===== config.mk =====
export PLATFORM = ihp-sg13g2
export DESIGN_NAME = lsu_mem_ctrl
export DESIGN_NICKNAME = d
export VERILOG_FILES = /design/src/rtl/lsu_mem_ctrl.sv
export SDC_FILE = /design/constraint.sdc
export NUM_CORES = 1
export LEC_CHECK = 0
export BUFFER_PORTS_ARGS = -buffer_cell sg13g2_buf_4
export CAP_MARGIN = 20
export CORE_UTILIZATION = 30
export DETAILED_ROUTE_END_ITERATION = 7
export SYNTH_ARGS = -nofsm -noshare
export SYNTH_HDL_FRONTEND = slang
export SYNTH_SLANG_ARGS = --single-unit

===== constraint.sdc =====
create_clock -name clk -period 5.36 [get_ports clk]
set_clock_uncertainty 0.1 [all_clocks]
set_input_delay 0.536 -clock clk [delete_from_list [all_inputs] [get_ports clk]]
set_output_delay 0.536 -clock clk [all_outputs]
set_load 0.1 [all_outputs]

===== src/rtl/lsu_mem_ctrl.sv =====
// lsu_mem_ctrl: load/store sequencer between the core memory stage and the data-memory port.
// Define LSU_MISALIGN_TRAP_EN to trap misaligned accesses at acceptance with bus_err.
module lsu_mem_ctrl #(
    parameter int TIMEOUT_CYCLES = 255
) (
    input  logic        clk,
    input  logic        rst,
    input  logic        req_valid,
    output logic        req_ready,
    input  logic        req_is_store,
    input  logic [3:0]  req_mem_rw,
    input  logic [31:0] req_addr,
    input  logic [31:0] req_wdata,
    input  logic [4:0]  req_rd,
    output logic        mem_req_valid,
    input  logic        mem_req_ready,
    output logic [31:0] mem_addr,
    output logic [3:0]  mem_we,
    output logic [31:0] mem_wdata,
    input  logic        mem_resp_valid,
    input  logic [31:0] mem_rdata,
    output logic        done,
    output logic        wb_en,
    output logic [4:0]  wb_rd,
    output logic [31:0] wb_data,
    output logic        bus_err
);
    typedef enum logic [2:0] {IDLE, ISSUE, WAIT, DONE, ERR} state_t;
    localparam logic [7:0] TO_CNT = 8'(TIMEOUT_CYCLES);

    state_t      state, state_nx;
    logic [7:0]  cnt;
    logic        is_store_q;
    logic [3:0]  rw_q;
    logic [31:0] addr_q, wdata_q;
    logic [4:0]  rd_q;
    logic        misaligned, timeout;
    logic [7:0]  lb;
    logic [15:0] lh;
    logic [31:0] load_data;

`ifdef LSU_MISALIGN_TRAP_EN
    assign misaligned = (req_mem_rw == 4'd0 && req_addr[1:0] != 2'b00) ||
                        ((req_mem_rw == 4'd1 || (!req_is_store && req_mem_rw == 4'd3)) && req_addr[0]);
`else
    assign misaligned = 1'b0;
`endif

    // A response in the same cycle as the timeout wins: the data is already here.
    assign timeout = TIMEOUT_CYCLES != 0 && cnt == TO_CNT && !mem_resp_valid;

    assign mem_addr  = {addr_q[31:2], 2'b00};
    assign mem_we    = !is_store_q ? 4'b0000 :
                       rw_q == 4'd0 ? 4'b1111 :
                       rw_q == 4'd1 ? (addr_q[1] ? 4'b1100 : 4'b0011) :
                       rw_q == 4'd2 ? 4'b0001 << addr_q[1:0] : 4'b0000;
    assign mem_wdata = rw_q == 4'd1 ? {2{wdata_q[15:0]}} :
                       rw_q == 4'd2 ? {4{wdata_q[7:0]}} : wdata_q;

    assign lb        = mem_rdata[{addr_q[1:0], 3'b000} +: 8];
    assign lh        = addr_q[1] ? mem_rdata[31:16] : mem_rdata[15:0];
    assign load_data = rw_q == 4'd0 ? mem_rdata :
                       rw_q == 4'd1 ? {{16{lh[15]}}, lh} :
                       rw_q == 4'd2 ? {{24{lb[7]}}, lb} :
                       rw_q == 4'd3 ? {16'b0, lh} :
                       rw_q == 4'd4 ? {24'b0, lb} : 32'b0;

    always_comb begin
        state_nx      = state;
        req_ready     = 1'b0;
        mem_req_valid = 1'b0;
        done          = 1'b0;
        wb_en         = 1'b0;
        bus_err       = 1'b0;
        case (state)
            IDLE: begin
                req_ready = 1'b1;
                state_nx  = req_valid ? (misaligned ? ERR : ISSUE) : IDLE;
            end
            ISSUE: begin
                mem_req_valid = 1'b1;
                state_nx      = mem_req_ready ? WAIT : ISSUE;
            end
            WAIT: begin
                bus_err  = timeout;
                state_nx = mem_resp_valid ? DONE : timeout ? IDLE : WAIT;
            end
            DONE: begin
                done     = 1'b1;
                wb_en    = !is_store_q && rd_q != 5'd0;
                state_nx = IDLE;
            end
            default: begin
                bus_err  = 1'b1;
                state_nx = IDLE;
            end
        endcase
    end

    always_ff @(posedge clk or posedge rst) begin
        if (rst) begin
            state      <= IDLE;
            cnt        <= '0;
            is_store_q <= 1'b0;
            rw_q       <= '0;
            addr_q     <= '0;
            wdata_q    <= '0;
            rd_q       <= '0;
            wb_rd      <= '0;
            wb_data    <= '0;
        end else begin
            state <= state_nx;
            if (state == ISSUE)
                cnt <= '0;
            else if (state == WAIT)
                cnt <= cnt + 8'd1;
            if (state == IDLE && req_valid) begin
                is_store_q <= req_is_store;
                rw_q       <= req_mem_rw;
                addr_q     <= req_addr;
                wdata_q    <= req_wdata;
                rd_q       <= req_rd;
            end
            if (state == WAIT && mem_resp_valid && !is_store_q) begin
                wb_rd   <= rd_q;
                wb_data <= load_data;
            end
        end
    end
endmodule


==> results.json, run 1 <==
{
  "whs_endpoint": "wb_data[5]",
  "reg2reg_depth": 7,
  "drc": 0,
  "use_metal2_pct": 15.6,
  "switching_share_pct": 41.5,
  "fin_area_sq_mm": 0.0151,
  "numCtsBuffers": 49,
  "drive_gt1_share_pct": 35.7,
  "grt.total_usage_pct": 7.10,
  "first_global_vias": 5114,
  "vias": 4567,
  "gr-max-usage-layer": "Metal2",
  "finalHoldViolations": 0,
  "yosys.area_share.simple_pct": 8.46,
  "cp.arrival_ns": 1.87,
  "synth_comb_area_leader": "multiplexers",
  "num_io_pins": 221,
  "area_growth_syn_to_layout_pct": 39.7,
  "p_leak_nw": 1390,
  "rsz0062_at_grt": "false",
  "netSwitchingPower_mw": 2.55,
  "antenna_found_initial": 0,
  "tightest_slew_ns": 0.404,
  "grt_start_max_net_pins": 17,
  "peakVddDrop_mv": 7.06,
  "ant_nets": 0,
  "r2r_setup_slack_ns": 3.48,
  "hp-start": "wb_data[5]",
  "cts_tree": "built",
  "nWellTaps": 0,
  "drv_fanout": 1,
  "cts.path.max_buffers": 3,
  "ys_ff_latch": 121,
  "drtPass1Iterations": 4,
  "h-tree-depth": 5,
  "hold_class": "register to register",
  "synth.area.mux_share_pct": 17.8,
  "synthXorXnorAreaFrac_pct": 0.134,
  "yosysWarningCount": 1,
  "clk_pin_slew_worst_paths_ns": 0.02,
  "setup_viol": 0,
  "ctsResizeCount": 0,
  "synth-compound-area-share_pct": 8.99,
  "status": "finished, violations left",
  "die_w_um": 225,
  "clkPwrFrac_pct": 20.2,
  "grt_use_metal4_pct": 0.0607,
  "max_slew_margin_pct": 83.9,
  "drt-total-wl_um": 26500,
  "grt_overflow_total": 0,
  "core_area_sq_mm": 0.0350,
  "violations": "fanout limit",
  "power.total_mw": 6.13,
  "final_common_cell": "buf_4",
  "mostFrequentLayoutCells": "buf_4, dfrbpq_1, mux2_1",
  "min_path_cells": 2,
  "maxCapViolations": 0,
  "postCtsHoldBufs": 0,
  "power_density_mw_per_mm2": 406,
  "place_area_sq_mm": 0.0135,
  "crit_required_ns": 4.72,
  "die_y_um": 225,
  "ys_seq_area_share_pct": 54.9,
  "syn_avg_cell_area_sq_um": 20.1,
  "use_metal3_pct": 12.9,
  "internal-power_mw": 3.58,
  "cp_max_fo": 8,
  "io_buffers": 218,
  "via_per_inst": 5.80,
  "yosys_most_used_dff": "dfrbpq_1",
  "finalNonFillerCells": 788,
  "diodes": 0,
  "grt_pass1_wl_um": 39800,
  "synth_cell_types": 36,
  "synthesis.area_sq_mm": 0.0108,
  "critPathKind": "register to output port",
  "clock.fmax_mhz": 399,
  "cts_setup_buffers": 0,
  "place.gp.congestion": 0.593,
  "utilization_pct": 43.1,
  "syn_inst": 536,
  "clkLatencyLatePin_ns": 0.36,
  "fin_crit_sh_pct": 46.7,
  "combPwrFrac_pct": 46.8,
  "setup_tns_ns": 0,
  "start_kind": "register",
  "crit_path_end_kind": "output port",
  "dp_cells": 732,
  "clock-sinks": 121,
  "drv_slew": 0,
  "fp-row-count": 49,
  "wire_per_inst_um": 33.6,
  "drt_iter0_drc": 171,
  "initial_core_util_pct": 30.8,
  "fin_nets": 894,
  "root_buffer": "buf_8",
  "power_frac_seq_pct": 33.0,
  "regToRegStartpoint": "state[1]",
  "r2r-end": "addr_q[13]",
  "dieArea_sq_mm": 0.0505,
  "dpl.hpwl_um": 21600,
  "period_needed_ns": 2.50
}
[synthesized netlist by cell type, types with 3 or more instances]
cell type	instances	area, sq um
dfrbpq_1	121	5930
mux2_1	104	1890
a22oi_1	49	532
buf_1	48	348
nand2_1	46	334
inv_1	40	218
o21ai_1	18	163
buf_4	15	218
a21oi_1	10	90.7
a221oi_1	10	145
nor2_1	8	58.1
buf_2	7	63.5
nor2b_1	7	63.5
nor3_1	7	63.5
and2_1	6	54.4
buf_8	6	142
nand3_1	4	36.3
nor3_2	4	65.3
nor2_2	3	32.7
[power groups by stage]
stage | Sequential (mW) | Combinational [mW] | Clock (mW)
2_1_floorplan | 2.41 | 1.82 | 0
3_3_place_gp | 2.04 | 2.87 | 0
3_5_place_dp | 2.04 | 2.89 | 0
4_1_cts | 2.03 | 2.89 | 1.25
5_1_grt | 2.07 | 2.98 | 1.30
6_report | 2.03 | 2.87 | 1.24
[per-stage QoR]
step	hold WS [ns]	worst slack (ns)
2_1_floorplan	0.196	2.44
3_3_place_gp	0.188	3.26
3_5_place_dp	0.192	3.21
4_1_cts	0.200	2.82
5_1_grt	0.214	2.69
6_report	0.197	2.86
[worst max path at each step]
| stage | end | cells past startpoint | from |
|---|---|---|---|
| 3_3_place_gp | wb_data[4] | 7 | rst |
| 2_1_floorplan | addr_q[0] | 1 | rst |
| 4_1_cts | mem_wdata[23] | 7 | rw_q[3] |
| 5_1_grt | mem_wdata[23] | 7 | rw_q[3] |
| 6_report | mem_wdata[17] | 7 | rw_q[3] |
| 3_5_place_dp | wb_data[1] | 7 | rst |
[worst max-delay path: stages, from the launching register on]
cell and delay (ns):
dfrbpq_1 0.28, nor2_2 0.09, and2_1 0.16, nor2_1 0.13, buf_1 0.20, buf_1 0.27, mux2_1 0.22, buf_4 0.14
[per-layer routing]
metal	vias to the layer above	part of all wire [%]	routed length, um
Metal3	52	51	13600
Metal2	2081	47	12400
Metal1	2434	-	-
Metal5	-	0	0
Metal4	0	1.9	490
[registers in the layout (all words and copies together), names as in the netlist]
name / count
addr_q: 32
cnt: 8
is_store_q: 1
rd_q: 5
rw_q: 4
state: 2
wb_data: 32
wb_rd: 5
wdata_q: 32
[cells by family after synthesis]
logic type,Yosys count
flip-flops,121
AND/OR/NAND/NOR,101
multiplexers,105
buffers and inverters,117
other,1
XOR/XNOR,1
AO/OA/AOI/OAI,90
[final cells by class]
type	count	area [sq um]
inverters	40	218
repair buffers	272	3560
multi-input cells	297	3820
fillers	2039	19900
tie cells	2	14.5
flip-flops and latches	121	5930
clock buffers	49	1500
clock inverters	7	38.1
(Power assumes the default switching activity.)
==> inputs of run 2 (changes only) <==
Clock period 5.36 ns to 2.29 ns, I/O delays scaled along.
==> results.json, run 2 (synthesis gave the netlist of run 1 again) <==
{
  "tightest_slew_ns": 0.479,
  "cts_tree": "built",
  "power_density_mw_per_mm2": 861,
  "drv_fanout": 1,
  "cts.path.max_buffers": 3,
  "crit_buf_inv": 3,
  "antenna_found_initial": 0,
  "maxCapViolations": 0,
  "num_io_pins": 221,
  "dieArea_sq_mm": 0.0505,
  "cp_cell_sequence": "nand2b_2, nor3_2, nor2_1, buf_2, buf_1, nand2_1, nand2_1, buf_4",
  "ant_nets": 0,
  "p_leak_nw": 1320,
  "fp-row-count": 49,
  "clock-sinks": 121,
  "numCtsBuffers": 49,
  "r2r_setup_slack_ns": 0.69,
  "crit_required_ns": 1.96,
  "drt-total-wl_um": 29300,
  "reg2reg_depth": 7,
  "critPathKind": "register to output port",
  "setup_viol": 0,
  "max_stage_delay_ns": 0.29,
  "r2r-end": "wb_data[2]",
  "grt_overflow_total": 0,
  "mostFrequentLayoutCells": "buf_4, dfrbpq_1, dlygate4sd3_1",
  "nFillCells": 1902,
  "start_kind": "register",
  "power.total_mw": 14.6,
  "combPwrFrac_pct": 47.3,
  "first_global_vias": 5764,
  "clkLatencyLatePin_ns": 0.37,
  "die_w_um": 225,
  "io_buffers": 218,
  "grt_pass1_wl_um": 43800,
  "peakVddDrop_mv": 14.3,
  "clock.fmax_mhz": 475,
  "worst_path_max_delay_cell": "dfrbpq_1",
  "initial_core_util_pct": 30.8,
  "top_regs": "addr_q: 32 flops, wb_data: 32 flops, wdata_q: 32 flops",
  "period_needed_ns": 2.10,
  "crit_top_cell": "nand2_1",
  "ctsResizeCount": 0,
  "clkPwrFrac_pct": 20.0,
  "internal-power_mw": 8.51,
  "final_common_cell": "buf_4",
  "nWellTaps": 0,
  "root_buffer": "buf_8",
  "rsz0062_at_grt": "false",
  "die_y_um": 225,
  "drive_gt1_share_pct": 31.6,
  "dpl.hpwl_um": 21700,
  "regToRegStartpoint": "state[1]",
  "hold_ws_ns": 0.0457,
  "drtPass1Iterations": 4,
  "wire_per_inst_um": 32.4,
  "area_growth_syn_to_layout_pct": 56.7,
  "cts_setup_buffers": 0,
  "place.gp.congestion": 0.596,
  "multi_input_area_sq_mm": 0.00382,
  "postCtsHoldBufs": 108,
  "crit_path_end_kind": "output port",
  "h-tree-depth": 5,
  "power_frac_seq_pct": 32.7,
  "switching_share_pct": 41.6,
  "fin_crit_sh_pct": 91.9,
  "clk_pin_slew_worst_paths_ns": 0.03,
  "grt.total_usage_pct": 7.76,
  "grt_start_max_net_pins": 17,
  "core_area_sq_mm": 0.0350,
  "crit_family": "simple AND/OR/NAND/NOR gates",
  "via_per_inst": 5.65,
  "finalHoldViolations": 0,
  "drc": 0,
  "cp.arrival_ns": 1.78,
  "vias": 5112,
  "register_area_sq_mm": 0.00593,
  "status": "finished, violations left",
  "drt_iter0_drc": 230,
  "max_slew_margin_pct": 80.9,
  "setup_tns_ns": 0,
  "drv_slew": 0,
  "cp_max_fo": 8,
  "netSwitchingPower_mw": 6.06,
  "diodes": 0,
  "violations": "fanout limit",
  "utilization_pct": 48.3,
  "fin_nets": 1010,
  "hold_class": "input port to asynchronous set/reset pin"
}
run 2: changes by cell type in the layout (fill, tap and decap cells not counted), sizes merged:
cell	before	now
buf	321	329
dlygate4sd3	0	108
run 2: how the worst max path moves through the flow:
stage	startpoint	to	slack (ns)	cells past startpoint
after floorplan	state[0]	wb_en	0.48	4
after global placement	rw_q[3]	mem_wdata[29]	0.61	8
after detailed placement	rw_q[3]	mem_wdata[30]	0.59	8
after CTS	rw_q[3]	mem_wdata[30]	0.18	8
after global routing	rw_q[3]	mem_wdata[29]	0.01	8
final	rw_q[3]	mem_wdata[29]	0.19	8
run 2: layout make-up:
class | instances | share of cell area, %
clock buffer | 49 | 8.89
clock inverter | 7 | 0.225
inverter | 40 | 1.30
multi-input combinational | 297 | 22.6
sequential | 121 | 35.0
tie | 2 | 0.0858
timing repair buffer | 388 | 31.9
run 2: power by group through the flow:
stage / clock (mW) / combinational, mW / sequential [mW]
after floorplan: 0 / 4.26 / 5.63
after global placement: 0 / 6.73 / 4.78
after detailed placement: 0 / 6.76 / 4.78
after CTS: 2.95 / 6.90 / 4.77
after global routing: 3.07 / 7.17 / 4.87
final: 2.91 / 6.89 / 4.77
run 2: layer usage:
layer	routed length [um]	up-vias	global-route usage, %
Metal1	-	2662	-
Metal3	14300	91	13.4
Metal2	14300	2359	17.9
Metal4	640	0	0.208
Metal5	0	-	0
run 2: worst register-to-register path, delay by kind of cell (launching register included):
| family | cells | stage delay (ns) |
|---|---|---|
| and+or+nand+nor | 2 | 0.36 |
| AOI/OAI and AO/OA | 2 | 0.22 |
| buffers and inverters | 3 | 0.51 |
| DFF | 1 | 0.28 |
run 2: per-stage QoR:
stage | cell area (sq um) | worst slack (ns) | instances
final | 16900 | 0.186 | 904
after global routing | 16900 | 0.0104 | 904
after CTS | 16900 | 0.182 | 904
after detailed placement | 13600 | 0.585 | 740
after global placement | 13600 | 0.613 | 740
after floorplan | 10800 | 0.477 | 537
==> inputs of run 3 (changes only) <==
Settings changed: REMOVE_ABC_BUFFERS set to 1.
==> results.json, run 3 (synthesis gave the netlist of run 1 again) <==
{
  "clock-sinks": 121,
  "area_growth_syn_to_layout_pct": 57.1,
  "cts.path.max_buffers": 3,
  "r2r-end": "wb_data[6]",
  "p_leak_nw": 1310,
  "reg2reg_depth": 8,
  "r2r_setup_slack_ns": 0.35,
  "core_area_sq_mm": 0.0350,
  "hold_class": "input port to register",
  "period_needed_ns": 2.08,
  "fp-row-count": 49,
  "power_frac_seq_pct": 32.4,
  "antenna_found_initial": 0,
  "finalNonFillerCells": 909,
  "num_io_pins": 221,
  "register_area_sq_mm": 0.00593,
  "dp_cells": 744,
  "internal-power_mw": 8.52,
  "cp.arrival_ns": 1.75,
  "fin_crit_sh_pct": 91.0,
  "cp_max_fo": 7,
  "setup_viol": 0,
  "fin_area_sq_mm": 0.0170,
  "top_regs": "addr_q: 32 flops, wb_data: 32 flops, wdata_q: 32 flops",
  "clkPwrFrac_pct": 20.0,
  "power_density_mw_per_mm2": 859,
  "clkLatencyLatePin_ns": 0.37,
  "numCtsBuffers": 49,
  "place.gp.congestion": 0.527,
  "place_area_sq_mm": 0.0136,
  "mostFrequentLayoutCells": "buf_4, dfrbpq_1, dlygate4sd3_1",
  "dieArea_sq_mm": 0.0505,
  "status": "finished, violations left",
  "drv_fanout": 1,
  "max_slew_margin_pct": 81.9,
  "vias": 5280,
  "grt_start_max_net_pins": 17,
  "die_y_um": 225,
  "whs_endpoint": "wb_data[7]",
  "netSwitchingPower_mw": 6.05,
  "utilization_pct": 48.4,
  "peakVddDrop_mv": 9.63,
  "tightest_slew_ns": 0.453,
  "worst_path_max_delay_cell": "dfrbpq_1",
  "rsz0062_at_grt": "false",
  "start_kind": "register",
  "drv_slew": 0,
  "first_global_vias": 5648,
  "fin_nets": 1015,
  "ant_nets": 0,
  "critPathKind": "register to output port",
  "crit_path_end_kind": "output port",
  "max_stage_delay_ns": 0.28,
  "cp_cell_sequence": "nor2_2, and2_1, buf_1, nor2_1, buf_1, mux2_1, buf_4",
  "crit_required_ns": 1.96,
  "via_per_inst": 5.81,
  "io_buffers": 218,
  "grt_pass1_wl_um": 42900,
  "grt.total_usage_pct": 7.57,
  "grt_overflow_total": 0,
  "min_path_cells": 4,
  "dpl.hpwl_um": 21100,
  "hp-start": "mem_rdata[7]",
  "clk_pin_slew_worst_paths_ns": 0.03,
  "nFillCells": 1910,
  "die_w_um": 225,
  "violations": "fanout limit",
  "drt_iter0_drc": 210,
  "initial_core_util_pct": 30.8,
  "nWellTaps": 0,
  "diodes": 0,
  "root_buffer": "buf_8",
  "h-tree-depth": 5,
  "crit_top_cell": "buf_1",
  "clock.fmax_mhz": 480,
  "maxCapViolations": 0,
  "regToRegStartpoint": "state[0]",
  "cts_tree": "built",
  "drt-total-wl_um": 28600,
  "final_common_cell": "buf_4",
  "setup_ws_ns": 0.206,
  "switching_share_pct": 41.5,
  "drive_gt1_share_pct": 31.4,
  "multi_input_area_sq_mm": 0.00382,
  "drtPass1Iterations": 4,
  "drc": 0,
  "finalHoldViolations": 0,
  "wire_per_inst_um": 31.4,
  "place_ws_ns": 0.586,
  "combPwrFrac_pct": 47.6
}
## run 3: how the worst max path moves through the flow
| stage | start | endpoint | slack (ns) | cells after the start |
|---|---|---|---|---|
| 2_1_floorplan | state[0] | addr_q[0] | -0.75 | 3 |
| 3_3_place_gp | rw_q[3] | mem_wdata[23] | 0.61 | 7 |
| 3_5_place_dp | rw_q[3] | mem_wdata[22] | 0.59 | 7 |
| 4_1_cts | rw_q[3] | mem_wdata[22] | 0.20 | 7 |
| 5_1_grt | rw_q[3] | mem_wdata[22] | 0.04 | 7 |
| 6_report | rw_q[3] | mem_wdata[23] | 0.21 | 7 |
## run 3: metal layers
layer	routed length (um)	vias to the layer above	part of all wire, %	global-route usage [%]
Metal5	10	-	0.035	0
Metal3	11300	117	40	10.8
Metal2	16400	2485	57	20.4
Metal4	824	2	2.9	0.217
Metal1	-	2676	-	-
## run 3: cell type report
type | count | area share, %
Tie cell | 2 | 0.0856
Inverter | 40 | 1.28
Clock inverter | 7 | 0.225
Clock buffer | 49 | 8.87
Sequential cell | 121 | 35.0
Timing Repair Buffer | 393 | 32.0
Multi-Input combinational cell | 297 | 22.6
## run 3: timing repair
item	CTS	global route
endpoints found under the hold margin	107	0
gates resized for setup	0	0
hold buffers	109	0
setup buffers	0	0
## run 3: stage by stage
step	hold slack (ns)	setup TNS [ns]	power [mW]
2_1_floorplan	0.196	-94.17	9.70
3_3_place_gp	0.186	0	11.5
3_5_place_dp	0.192	0	11.5
4_1_cts	0.0555	0	14.6
5_1_grt	0.0709	0	15.1
6_report	0.0731	0	14.6
## run 3: worst max-delay path: cells and delay by family (launching register included)
family | cells | cell delay [ns]
flops | 1 | 0.28
buf+inv | 3 | 0.52
mux | 1 | 0.22
simple gates | 3 | 0.36
## run 3: power groups by stage
stage	Sequential [mW]	Combinational [mW]	Clock, mW
global route	4.82	7.20	3.08
floorplan	6.91	2.80	0
global placement	4.73	6.75	0
CTS	4.72	6.94	2.95
finish	4.72	6.93	2.92
detailed placement	4.74	6.78	0
